===== src/rtl/operand_loader_pkg.sv =====
// Shared definitions for the operand loader and the ALU opcode decoder.
package operand_loader_pkg;

    localparam int unsigned DEF_BIT_COUNT    = 8;
    localparam int unsigned DEF_OPCODE_BITS  = 3;
    // Opcode bit that marks a single-operand operation when unary support is built in.
    localparam int unsigned OPCODE_UNARY_BIT = DEF_OPCODE_BITS - 1;

    typedef logic [DEF_OPCODE_BITS-1:0] opcode_t;

    typedef enum logic [2:0] {
        IDLE    = 3'd0,
        GET_A   = 3'd1,
        STORE_A = 3'd2,
        GET_B   = 3'd3,
        STORE_B = 3'd4,
        ISSUE   = 3'd5
    } state_t;

    // True when the opcode only needs operand A.
    function automatic logic is_unary(input opcode_t op);
        return op[OPCODE_UNARY_BIT];
    endfunction

endpackage


===== src/rtl/operand_loader_store_pulse_timer.sv =====
// Down-counter that times how long a store strobe stays high; shared by both strobes.
module store_pulse_timer #(
    parameter int unsigned STORE_CYCLES = 2
) (
    input  logic clk,
    input  logic reset_n,
    input  logic i_load,
    input  logic i_dec,
    output logic o_done_c
);

    localparam int unsigned CNT_W = (STORE_CYCLES > 1) ? $clog2(STORE_CYCLES) : 1;
    localparam logic [CNT_W-1:0] LOAD_VAL = CNT_W'(STORE_CYCLES - 1);

    logic [CNT_W-1:0] r_cnt;

    // Load on operand capture, then count down to zero while the strobe is held.
    always_ff @(posedge clk or negedge reset_n) begin
        if (!reset_n) begin
            r_cnt <= '0;
        end else if (i_load) begin
            r_cnt <= LOAD_VAL;
        end else if (i_dec && (r_cnt != '0)) begin
            r_cnt <= r_cnt - CNT_W'(1);
        end
    end

    assign o_done_c = (r_cnt == '0);

endmodule


===== src/rtl/operand_loader.sv =====
// Serial opcode/A/B loader feeding the ALU operand latch banks.
// Optional: define OPERAND_LOADER_UNARY_EN so opcodes with the MSB set skip operand B.
module operand_loader
    import operand_loader_pkg::*;
#(
    parameter int unsigned BIT_COUNT    = DEF_BIT_COUNT,
    parameter int unsigned OPCODE_BITS  = DEF_OPCODE_BITS,
    parameter int unsigned STORE_CYCLES = 2
) (
    input  logic                   clk,
    input  logic                   reset_n,
    input  logic [BIT_COUNT-1:0]   in_data,
    input  logic                   in_valid,
    output logic                   in_ready,
    output logic [BIT_COUNT-1:0]   reg_data,
    output logic                   store_a,
    output logic                   store_b,
    output logic [OPCODE_BITS-1:0] opcode,
    output logic                   op_valid,
    input  logic                   op_ready,
    output logic                   busy
);

    state_t                 r_state;
    state_t                 w_state_nxt;
    logic [BIT_COUNT-1:0]   r_reg_data;
    logic [BIT_COUNT-1:0]   w_reg_data_nxt;
    logic [OPCODE_BITS-1:0] r_opcode;
    logic [OPCODE_BITS-1:0] w_opcode_nxt;
    logic                   r_store_a;
    logic                   r_store_b;
    logic                   r_op_valid;
    logic                   r_busy;
    logic                   w_in_ready;
    logic                   w_xfer;
    logic                   w_load;
    logic                   w_dec;
    logic                   w_done;

    store_pulse_timer #(
        .STORE_CYCLES (STORE_CYCLES)
    ) u_timer (
        .clk      (clk),
        .reset_n  (reset_n),
        .i_load   (w_load),
        .i_dec    (w_dec),
        .o_done_c (w_done)
    );

    // Words are accepted only in states that expect the next stream word.
    assign w_in_ready = (r_state == IDLE) || (r_state == GET_A) || (r_state == GET_B);
    assign w_xfer     = in_valid && w_in_ready;

    // Next-state, data capture and timer control.
    always_comb begin
        w_state_nxt    = r_state;
        w_reg_data_nxt = r_reg_data;
        w_opcode_nxt   = r_opcode;
        w_load         = 1'b0;
        w_dec          = 1'b0;
        case (r_state)
            IDLE: begin
                if (w_xfer) begin
                    w_opcode_nxt = in_data[OPCODE_BITS-1:0];
                    w_state_nxt  = GET_A;
                end
            end
            GET_A: begin
                if (w_xfer) begin
                    w_reg_data_nxt = in_data;
                    w_load         = 1'b1;
                    w_state_nxt    = STORE_A;
                end
            end
            STORE_A: begin
                if (w_done) begin
`ifdef OPERAND_LOADER_UNARY_EN
                    w_state_nxt = r_opcode[OPCODE_BITS-1] ? ISSUE : GET_B;
`else
                    w_state_nxt = GET_B;
`endif
                end else begin
                    w_dec = 1'b1;
                end
            end
            GET_B: begin
                if (w_xfer) begin
                    w_reg_data_nxt = in_data;
                    w_load         = 1'b1;
                    w_state_nxt    = STORE_B;
                end
            end
            STORE_B: begin
                if (w_done) begin
                    w_state_nxt = ISSUE;
                end else begin
                    w_dec = 1'b1;
                end
            end
            ISSUE: begin
                if (op_ready) begin
                    w_state_nxt = IDLE;
                end
            end
            default: begin
                w_state_nxt = IDLE;
            end
        endcase
    end

    // State and registered outputs; strobes follow the state they belong to.
    always_ff @(posedge clk or negedge reset_n) begin
        if (!reset_n) begin
            r_state    <= IDLE;
            r_reg_data <= '0;
            r_opcode   <= '0;
            r_store_a  <= 1'b0;
            r_store_b  <= 1'b0;
            r_op_valid <= 1'b0;
            r_busy     <= 1'b0;
        end else begin
            r_state    <= w_state_nxt;
            r_reg_data <= w_reg_data_nxt;
            r_opcode   <= w_opcode_nxt;
            r_store_a  <= (w_state_nxt == STORE_A);
            r_store_b  <= (w_state_nxt == STORE_B);
            r_op_valid <= (w_state_nxt == ISSUE);
            r_busy     <= (w_state_nxt != IDLE);
        end
    end

    assign in_ready = w_in_ready;
    assign reg_data = r_reg_data;
    assign opcode   = r_opcode;
    assign store_a  = r_store_a;
    assign store_b  = r_store_b;
    assign op_valid = r_op_valid;
    assign busy     = r_busy;

endmodule


===== config.mk =====
export PLATFORM = ihp-sg13g2
export DESIGN_NAME = operand_loader
export DESIGN_NICKNAME = d
export VERILOG_FILES = /design/src/rtl/operand_loader_pkg.sv /design/src/rtl/operand_loader_store_pulse_timer.sv /design/src/rtl/operand_loader.sv
export SDC_FILE = /design/constraint.sdc
export NUM_CORES = 1
export LEC_CHECK = 0
export BUFFER_PORTS_ARGS = -buffer_cell sg13g2_buf_1
export CORE_AREA = 22 22 85 88
export DETAILED_ROUTE_END_ITERATION = 8
export DIE_AREA = 0 0 107 110
export PLACE_DENSITY = 0.76
export SLEW_MARGIN = 20
export SYNTH_ARGS = -nofsm -noshare
export SYNTH_HDL_FRONTEND = slang
export SYNTH_SLANG_ARGS = --single-unit

===== constraint.sdc =====
create_clock -name clk -period 0.92 [get_ports clk]
set_clock_uncertainty 0.1 [all_clocks]
set_input_delay 0.184 -clock clk [delete_from_list [all_inputs] [get_ports clk]]
set_output_delay 0.184 -clock clk [all_outputs]
set_load 0.03 [all_outputs]

==> flow_summary.toml, run 1 <==
[status]
outcome = "complete, no violations"

[worst_setup_path]
r2r_end = "op_valid"
worstRegToRegCells = 5
r2r_start = "r_state[1]"
cp_top_family = "flip-flops"
crit_path_start = "r_state[1]"
worst_setup_path_end_kind = "primary output"
critical_path_cell_count = 3
r2r_slack_ns = 0.05
crit_buf_inv = 1
crit_slowest_cell = "dfrbpq_2"
cp_max_fo = 2
crit_required_ns = 0.64
critical_path.max_stage_delay_ns = 0.20
worstPathCellList = "nor2b_2, nor2_2, buf_8"
cp_data_arrival_time_ns = 0.62
cp-endpoint = "in_ready"
startpoint_type = "flop"
path_class = "flop to primary output"

[clock_tree]
cts_buffer_depth = 2
cts-root-buf = "buf_2"
clk_pin_slew_ns = 0.05
cts_inserted_buffers = 5
clock_latency_ns = 0.19
htree_levels = 2
cts_tree = "built"
clock_sinks = 19

[die]
dieArea_um2 = 11770
io_pins = 28
start_util_pct = 36.28
core-area_um2 = 4041
fp.dieH_um = 110
nWellTaps = 0
rows = 17
die_x_um = 107

[sta]
max_freq_mhz = 1101
period_share_pct = 98.73
fin_crit_ns = 0.9083
finalSetupViolations = 0
slew_headroom_pct = 93.47
rsz0062_at_grt = "true"
finalSetupTns_ns = 0
tightest_slew_ns = 0.1637
slew_violations = 0
drv_fanout = 0
hold_viol_final = 0
timing.hold.ws_ns = 0.07813

[routing]
postRouteAntennaNets = 0
first_pass_iters = 4
routedLengthmetal2_um = 1337
drt_iter0_drc = 46
drc = 0
wl_metal3_um = 1320
routed_via_density = 5.468
wl_metal4_um = 55
post_drt_wl_per_cell_um = 24.44
wirelength_um = 2713
via_count = 607

[run]
drv_cap = 0

[hold_path]
hp-class = "input pin to flop"
hp-start = "in_data[7]"

[yosys]
ys_seq_elements = 19
ys_seq_area_share_pct = 63.49
synthTopCellsByArea = "dfrbpq_1 63%, mux2_1 14%, a21oi_1 4.3%"
syn_area_per_cell_um2 = 21.88
synth_fp_nets = 79
synth.distinct_cells = 16
synth_top_cell_by_area = "dfrbpq_1"
yosysWarningCount = 1
yosys.area.top_type_share_pct = 63.49
synthCells = 67
synth_area_um2 = 1466

[global_route]
grt-ovfl-total = 0
grt_pass1_vias = 660
grt_pass1_wl_um = 4197
grt_max_degree = 9
antenna_found_initial = 0
grt_use_total_pct = 3.477

[placement]
gp_routability_congestion = 0.4853
numPortBuffers = 27
dp_hpwl_um = 2148

[power_and_ir_drop]
p_sw_mw = 1.027
p_per_area_nw_per_um2 = 1834
power_frac_seq_pct = 54.3
p_int_mw = 2.317
irDropWorstVdd_uv = 7058
swShare_pct = 30.71
finalPower_mw = 3.345
clkPwrFrac_pct = 8.4
leakage_nw = 147.5
comb_power_share_pct = 37.4

[cells_and_area]
syn_to_final_growth_pct = 24.38
drive_above_1_share_pct = 15.32
num_antenna_cells = 0
nFillCells = 247
layout.nets = 124
-- what timing repair did --
item / in CTS / in global routing
resized for setup: 5 / 4
setup endpoints to repair: 1 / 9
pin swaps: 0 / 1
setup buffers: 2 / 1
hold buffers: 0 / 0
-- layout make-up --
class / count / area, µm² / share of cell area, %
Sequential cell: 19 / 936.2 / 51.34
Clock inverter: 1 / 5.443 / 0.2985
Timing Repair Buffer: 40 / 326.6 / 17.91
Multi-Input combinational cell: 43 / 493.5 / 27.06
Clock buffer: 5 / 45.36 / 2.488
Inverter: 3 / 16.33 / 0.8955
-- power groups by stage --
stage               clock network, mW  logic (mW)  registers [mW]
finish                          0.280        1.25            1.81
global route                    0.312        1.36            1.84
CTS                             0.285        1.21            1.81
detailed placement                  0        1.17            1.82
global placement                    0        1.14            1.81
floorplan                           0       0.567            2.06
-- synthesized netlist by cell type, drive strengths merged --
library cell and count:
inv 3, nor2 5, mux2 11, xor2 1, nand3 2, nor2b 5, a21oi 7, a22oi 1
nand2 7, nand2b 1, buf 2, dfrbpq 19, o21ai 3
-- layer usage --
metal	part of all wire [%]	vias to the layer above	GRT usage, %
Metal5	0	-	0
Metal4	2.0	0	0
Metal3	49	10	5.478
Metal2	49	265	8.783
Metal1	-	332	-
-- how the worst min path moves through the flow --
stage	endpoint	slack (ns)	cells after the start
floorplan	busy	0.18	0
global placement	reg_data[1]	0.21	1
detailed placement	opcode[1]	0.21	1
CTS	reg_data[7]	0.08	2
global route	reg_data[7]	0.05	2
finish	reg_data[7]	0.08	2
-- metrics by stage --
| step | utilization, % | setup WS [ns] | instances | cell area, µm² |
|---|---|---|---|---|
| 2_1_floorplan | - | 0.03611 | 67 | 1466 |
| 5_1_grt | 45.13 | -0.03115 | 111 | 1823 |
| 4_1_cts | 44.45 | -0.01459 | 110 | 1796 |
| 3_5_place_dp | 42.57 | -0.01167 | 102 | 1720 |
| 3_3_place_gp | 42.57 | 0.02657 | 102 | 1720 |
| 6_report | 45.13 | 0.01173 | 111 | 1823 |
-- worst reg2reg max path: cells and delay by family, from the launching register on --
kind                   cells  stage delay, ns
flip-flops                 1            0.19
AND/OR/NAND/NOR            1            0.09
AO/OA/AOI/OAI              2            0.18
buffers and inverters      2            0.20
-- cell usage in the layout (no fill, tap or decap) --
cell type | synthesis | final
nand2_2 | 2 | 2
xor2_1 | 1 | 1
a22oi_1 | 1 | 1
nand2b_1 | 1 | 1
buf_2 | 1 | 7
inv_1 | 3 | 4
buf_8 | 1 | 2
o21ai_1 | 3 | 3
nand3_1 | 2 | 2
a21oi_1 | 7 | 7
nor2_2 | 1 | 2
mux2_1 | 11 | 11
nor2b_1 | 5 | 4
nand2_1 | 5 | 5
dfrbpq_1 | 19 | 16
buf_1 | 0 | 36
nor2b_2 | 0 | 1
dfrbpq_2 | 0 | 3
nor2_1 | 4 | 3
-- sequential cells by signal, summed over array words and instances (netlist names) --
| register | flops |
|---|---|
| reg_data | 8 |
| store_b | 1 |
| busy | 1 |
| opcode | 3 |
| u_timer.r_cnt | 1 |
| store_a | 1 |
| r_state | 3 |
| op_valid | 1 |
-- cell families (layout without fill, tap and decap cells) --
logic type             after synthesis  count (layout)  share of synthesized area, %
AO/OA/AOI/OAI                       11              11                         6.928
buffers and inverters                5              49                         3.342
flip-flops                          19              19                         63.49
multiplexers                        11              11                         13.61
AND/OR/NAND/NOR                     20              20                         11.63
XOR/XNOR                             1               1                        0.9901
(Power assumes the default switching activity.)
==> inputs of run 2 (changes only) <==
- CELL_PAD_IN_SITES_DETAIL_PLACEMENT: unset -> 1
- CELL_PAD_IN_SITES_GLOBAL_PLACEMENT: unset -> 2
- CORE_AREA: 22 22 85 88 -> unset
- CORE_MARGIN: unset -> 22
- CORE_UTILIZATION: unset -> 30
- DIE_AREA: 0 0 107 110 -> unset
- PLACE_DENSITY: 0.76 -> 0.85
==> flow_summary.toml, run 2 (synthesis gave the netlist of run 1 again) <==
[status]
outcome = "complete, no violations"

[placement]
dp_slack_ns = -0.03277
gp_routability_congestion = 0.4800
placed_area_um2 = 1709
numPortBuffers = 27
dp_hpwl_um = 2344

[cells_and_area]
num_antenna_cells = 0
multiInputGateArea_um2 = 504.4
drive_above_1_share_pct = 22.73
largest_reg_flops = 8
nFillCells = 338
layout.nets = 123
layout_common_cells = "30 x buf_1, 16 x dfrbpq_1, 11 x mux2_1"
fin_area_um2 = 1883
final_common_cell = "buf_1"
seq_area_um2 = 936.2
syn_to_final_growth_pct = 28.47

[global_route]
grt_use_total_pct = 3.653
grt_max_degree = 9
antenna_found_initial = 0
grt_pass1_wl_um = 4759
grt-ovfl-total = 0
grt_pass1_vias = 687

[power_and_ir_drop]
p_per_area_nw_per_um2 = 1887
irDropWorstVdd_uv = 8204
leakage_nw = 178.0

[routing]
wl_metal4_um = 13
post_drt_wl_per_cell_um = 27.55
routed_via_density = 5.482
drc = 0
postRouteAntennaNets = 0
drt_iter0_drc = 39
wl_metal3_um = 1265
routedLengthmetal2_um = 1752
top_layer = "Metal4"
wirelength_um = 3031
via_count = 603
first_pass_iters = 4

[die]
rows = 18
core-area_um2 = 4736
io_pins = 28
dieArea_um2 = 12970
fp.dieH_um = 113.9
nWellTaps = 0
start_util_pct = 30.96
die_x_um = 113.9

[clock_tree]
clock_sinks = 19
clock_latency_ns = 0.18
cts_inserted_buffers = 5
cts-root-buf = "buf_4"
clk_pin_slew_ns = 0.04
htree_levels = 2
hold_buffers = 0
cts_tree = "built"
cts_buffer_depth = 2

[worst_setup_path]
cp_max_fo = 2
worst_setup_path_end_kind = "primary output"
path_class = "flop to primary output"
crit_required_ns = 0.64
cp_data_arrival_time_ns = 0.63
startpoint_type = "flop"

[sta]
slew_violations = 0
max_freq_mhz = 1094
timing.hold.ws_ns = 0.08898
rsz0062_at_grt = "true"
hold_viol_final = 0
fin_crit_ns = 0.9137
slew_headroom_pct = 93.78
drv_fanout = 0
finalSetupViolations = 0
period_share_pct = 99.32
setup_ws_ns = 0.006283
tightest_slew_ns = 0.1559

[run]
drv_cap = 0

[hold_path]
hp-class = "input pin to flop"
run 2: changes by cell type in the layout (fill, tap and decap cells not counted), moves of 2 or more:
cell,before,now
nor2b_1,4,2
nor2b_2,1,3
buf_1,36,30
buf_2,7,5
buf_4,0,6
run 2: per-layer routing:
metal	vias to the layer above	GRT usage [%]
Metal1	332	-
Metal2	265	9.778
Metal3	6	5.416
Metal4	0	0
Metal5	-	0
run 2: cell type report:
type | count | area share [%]
Clock inverter | 1 | 0.2890
Timing Repair Buffer | 39 | 18.50
Sequential cell | 19 | 49.71
Clock buffer | 5 | 3.854
Inverter | 3 | 0.8671
Multi-Input combinational cell | 43 | 26.78
run 2: path summary, 6_finish.rpt:
path | slack [ns] | depth (start not counted) | from | end
max in group asynchronous | 0.37 | 2 | reset_n | reg_data[7]
min | 0.09 | 2 | in_data[3] | reg_data[3]
max | 0.006 | 3 | r_state[1] | in_ready
min reg2reg | 0.22 | 1 | reg_data[4] | reg_data[4]
max reg2reg | 0.006 | 5 | r_state[2] | r_state[0]
min in group asynchronous | 0.15 | 1 | reset_n | r_state[2]
run 2: through the flow:
stage | instances | utilization [%] | total power, mW | setup TNS, ns
floorplan | 67 | - | 2.626 | 0
global placement | 100 | 36.09 | 2.966 | 0
detailed placement | 100 | 36.09 | 3.000 | -0.1477
CTS | 110 | 39.58 | 3.562 | 0
global route | 110 | 39.77 | 3.749 | -0.07648
finish | 110 | 39.77 | 3.553 | 0
run 2: repair_timing:
item                                    CTS  global route
pin swaps                                 0             1
resized for setup                        10             4
hold endpoints to repair                  0             0
endpoints found under the setup margin    1            14
setup buffers                             4             0
run 2: critical path, stage by stage, from the launching register on:
cell and delay [ns]:
dfrbpq_2 0.19, nor2b_2 0.12, nor2_2 0.05, buf_8 0.08
run 2: report_power, final:
| part | total [mW] | switching, mW | internal, mW |
|---|---|---|---|
| clock network | 0.371 | 0.169 | 0.202 |
| logic | 1.38 | 0.762 | 0.619 |
| registers | 1.80 | 0.141 | 1.66 |
| total | 3.55 | 1.07 | 2.48 |
==> inputs of run 3 (changes only) <==
- CORE_UTILIZATION: 30 -> 31
- SYNTH_HIERARCHICAL: unset -> 1
==> flow_summary.toml, run 3 <==
[clock_tree]
cts_tree = "built"
cts-root-buf = "buf_4"
clock_latency_ns = 0.19
cts_inserted_buffers = 5
clk_pin_slew_ns = 0.04
clock_sinks = 19
htree_levels = 2
cts_buffer_depth = 2
hold_buffers = 0

[die]
core-area_um2 = 4866
nWellTaps = 0
die_x_um = 115.7
start_util_pct = 32.77
rows = 18
io_pins = 28
dieArea_um2 = 13390
fp.dieH_um = 115.7

[yosys]
yosysMostFrequentCell = "dfrbpq_1"
synth_ff_type = "dfrbpq_1"
ys_top_cells_by_count = "19 x dfrbpq_1, 11 x mux2_1, 4 x nand2b_1, 4 x nor2b_1, 4 x o21ai_1"
synthCells = 71
ys_seq_elements = 19
yosysWarningCount = 4
yosys.area_share.simple_pct = 14.22
synthTopCellsByArea = "dfrbpq_1 58%, mux2_1 13%, buf_8 4.4%"
synth_top_cell_by_area = "dfrbpq_1"
synth.distinct_cells = 22
synth_mux_area_share_pct = 12.51
synth_fp_nets = 83
synth_compound_area_share_pct = 5.342
syn_area_per_cell_um2 = 22.46
synth_comb_area_leader = "simple AND/OR/NAND/NOR gates"
synth_area_um2 = 1595
yosys.area.top_type_share_pct = 58.36
ys_seq_area_share_pct = 58.36
synth_xor_area_share_pct = 0.9102

[worst_setup_path]
cp_data_arrival_time_ns = 0.68
worstRegToRegCells = 5
path_class = "flop to primary output"
startpoint_type = "flop"
critical_path_cell_count = 3
worstPathCellList = "nand2b_1, nor2b_2, buf_8"
critical_path.max_stage_delay_ns = 0.20
cp_top_family = "flip-flops"
cp_max_fo = 3
crit_buf_inv = 1
worst_setup_path_end_kind = "primary output"
crit_required_ns = 0.64
crit_slowest_cell = "dfrbpq_2"
r2r_slack_ns = 0

[power_and_ir_drop]
p_sw_mw = 1.071
irDropWorstVdd_uv = 8806
comb_power_share_pct = 39.1
p_int_mw = 2.490
leakage_nw = 184.4
swShare_pct = 30.07
finalPower_mw = 3.561
p_per_area_nw_per_um2 = 1862
clkPwrFrac_pct = 11.0
power_frac_seq_pct = 49.9

[placement]
numPortBuffers = 27
dp_hpwl_um = 2509
gp_routability_congestion = 0.5589
dp_cells = 105

[cells_and_area]
utilization_pct = 39.30
largest_reg_flops = 8
drive_above_1_share_pct = 17.70
syn_to_final_growth_pct = 19.91
layout.nets = 126
final_common_cell = "buf_1"
fin_cells = 113
num_antenna_cells = 0
layout_common_cells = "34 x buf_1, 17 x dfrbpq_1, 11 x mux2_1"

[routing]
wl_metal4_um = 16
routed_via_density = 5.575
drt_iter0_drc = 27
routedLengthmetal2_um = 1560
via_count = 630
wl_metal3_um = 1564
top_layer = "Metal4"
post_drt_wl_per_cell_um = 27.80
first_pass_iters = 4
drc = 0
wirelength_um = 3141
postRouteAntennaNets = 0

[sta]
setup_ws_ns = -0.04037
hold_viol_final = 0
rsz0062_at_grt = "true"
tightest_slew_ns = 0.2208
timing.hold.ws_ns = 0.08580
drv_fanout = 0
max_freq_mhz = 1041
finalSetupTns_ns = -0.04335
period_share_pct = 104.4
finalSetupViolations = 2
slew_violations = 0
fin_crit_ns = 0.9604
slew_headroom_pct = 91.19

[run]
drv_cap = 0

[status]
violations = "negative setup slack"
outcome = "finished, violations left"

[hold_path]
hold_path_depth = 2
hp-class = "input pin to flop"

[global_route]
grt_max_degree = 9
grt_pass1_vias = 693
grt_pass1_wl_um = 4867
grt_use_total_pct = 3.449
antenna_found_initial = 0
grt-ovfl-total = 0
[run 3: cell types whose count changed in the layout (fill, tap and decap cells not counted), sizes merged, moves of 2 or more]
cell,before,now
nand2,7,4
or2,0,2
and2,0,2
a21oi,7,3
nand3b,0,2
nor2,5,3
nand2b,1,4
[run 3: path summary, 6_finish.rpt]
path / endpoint / start
setup / recovery: in_ready / r_state[0]
hold / removal: reg_data[7] / in_data[7]
setup reg to reg: reg_data[3] / r_state[0]
hold reg to reg: reg_data[7] / reg_data[7]
max in group asynchronous: op_valid / reset_n
min in group asynchronous: reg_data[0] / reset_n
[run 3: routing by layer]
layer / up-vias / GRT usage, %
Metal5: - / 0
Metal4: 0 / 0
Metal3: 4 / 6.191
Metal2: 290 / 7.773
Metal1: 336 / -
[run 3: cells by family after synthesis]
| kind of cell | Yosys count |
|---|---|
| compound gates | 9 |
| xor+xnor | 1 |
| buf+inv | 7 |
| flops | 19 |
| mux | 11 |
| simple gates | 24 |
[run 3: what timing repair did]
item / CTS / global route
setup buffers: 1 / 1
pin swaps: 1 / 2
gates resized for setup: 5 / 4
endpoints found under the setup margin: 1 / 12
[run 3: metrics by stage]
| step | area [µm²] | setup WS (ns) |
|---|---|---|
| 2_1_floorplan | 1595 | 0.05014 |
| 3_3_place_gp | 1782 | -0.004778 |
| 3_5_place_dp | 1789 | -0.04312 |
| 4_1_cts | 1885 | -0.05744 |
| 5_1_grt | 1912 | -0.09494 |
| 6_report | 1912 | -0.04037 |
[run 3: layout make-up]
class	count	area, µm²
fill	344	2954
sequential	19	934.4
multi-input combinational	45	533.4
timing repair buffer	40	344.7
clock buffer	5	72.58
inverter	3	21.77
clock inverter	1	5.443
[run 3: power by group through the flow]
stage               combinational (mW)  sequential, mW  clock, mW
finish                            1.39            1.78      0.391
detailed placement                1.31            1.79          0
global placement                  1.27            1.78          0
global route                      1.51            1.81      0.438
CTS                               1.34            1.78      0.406
floorplan                        0.779            2.04          0
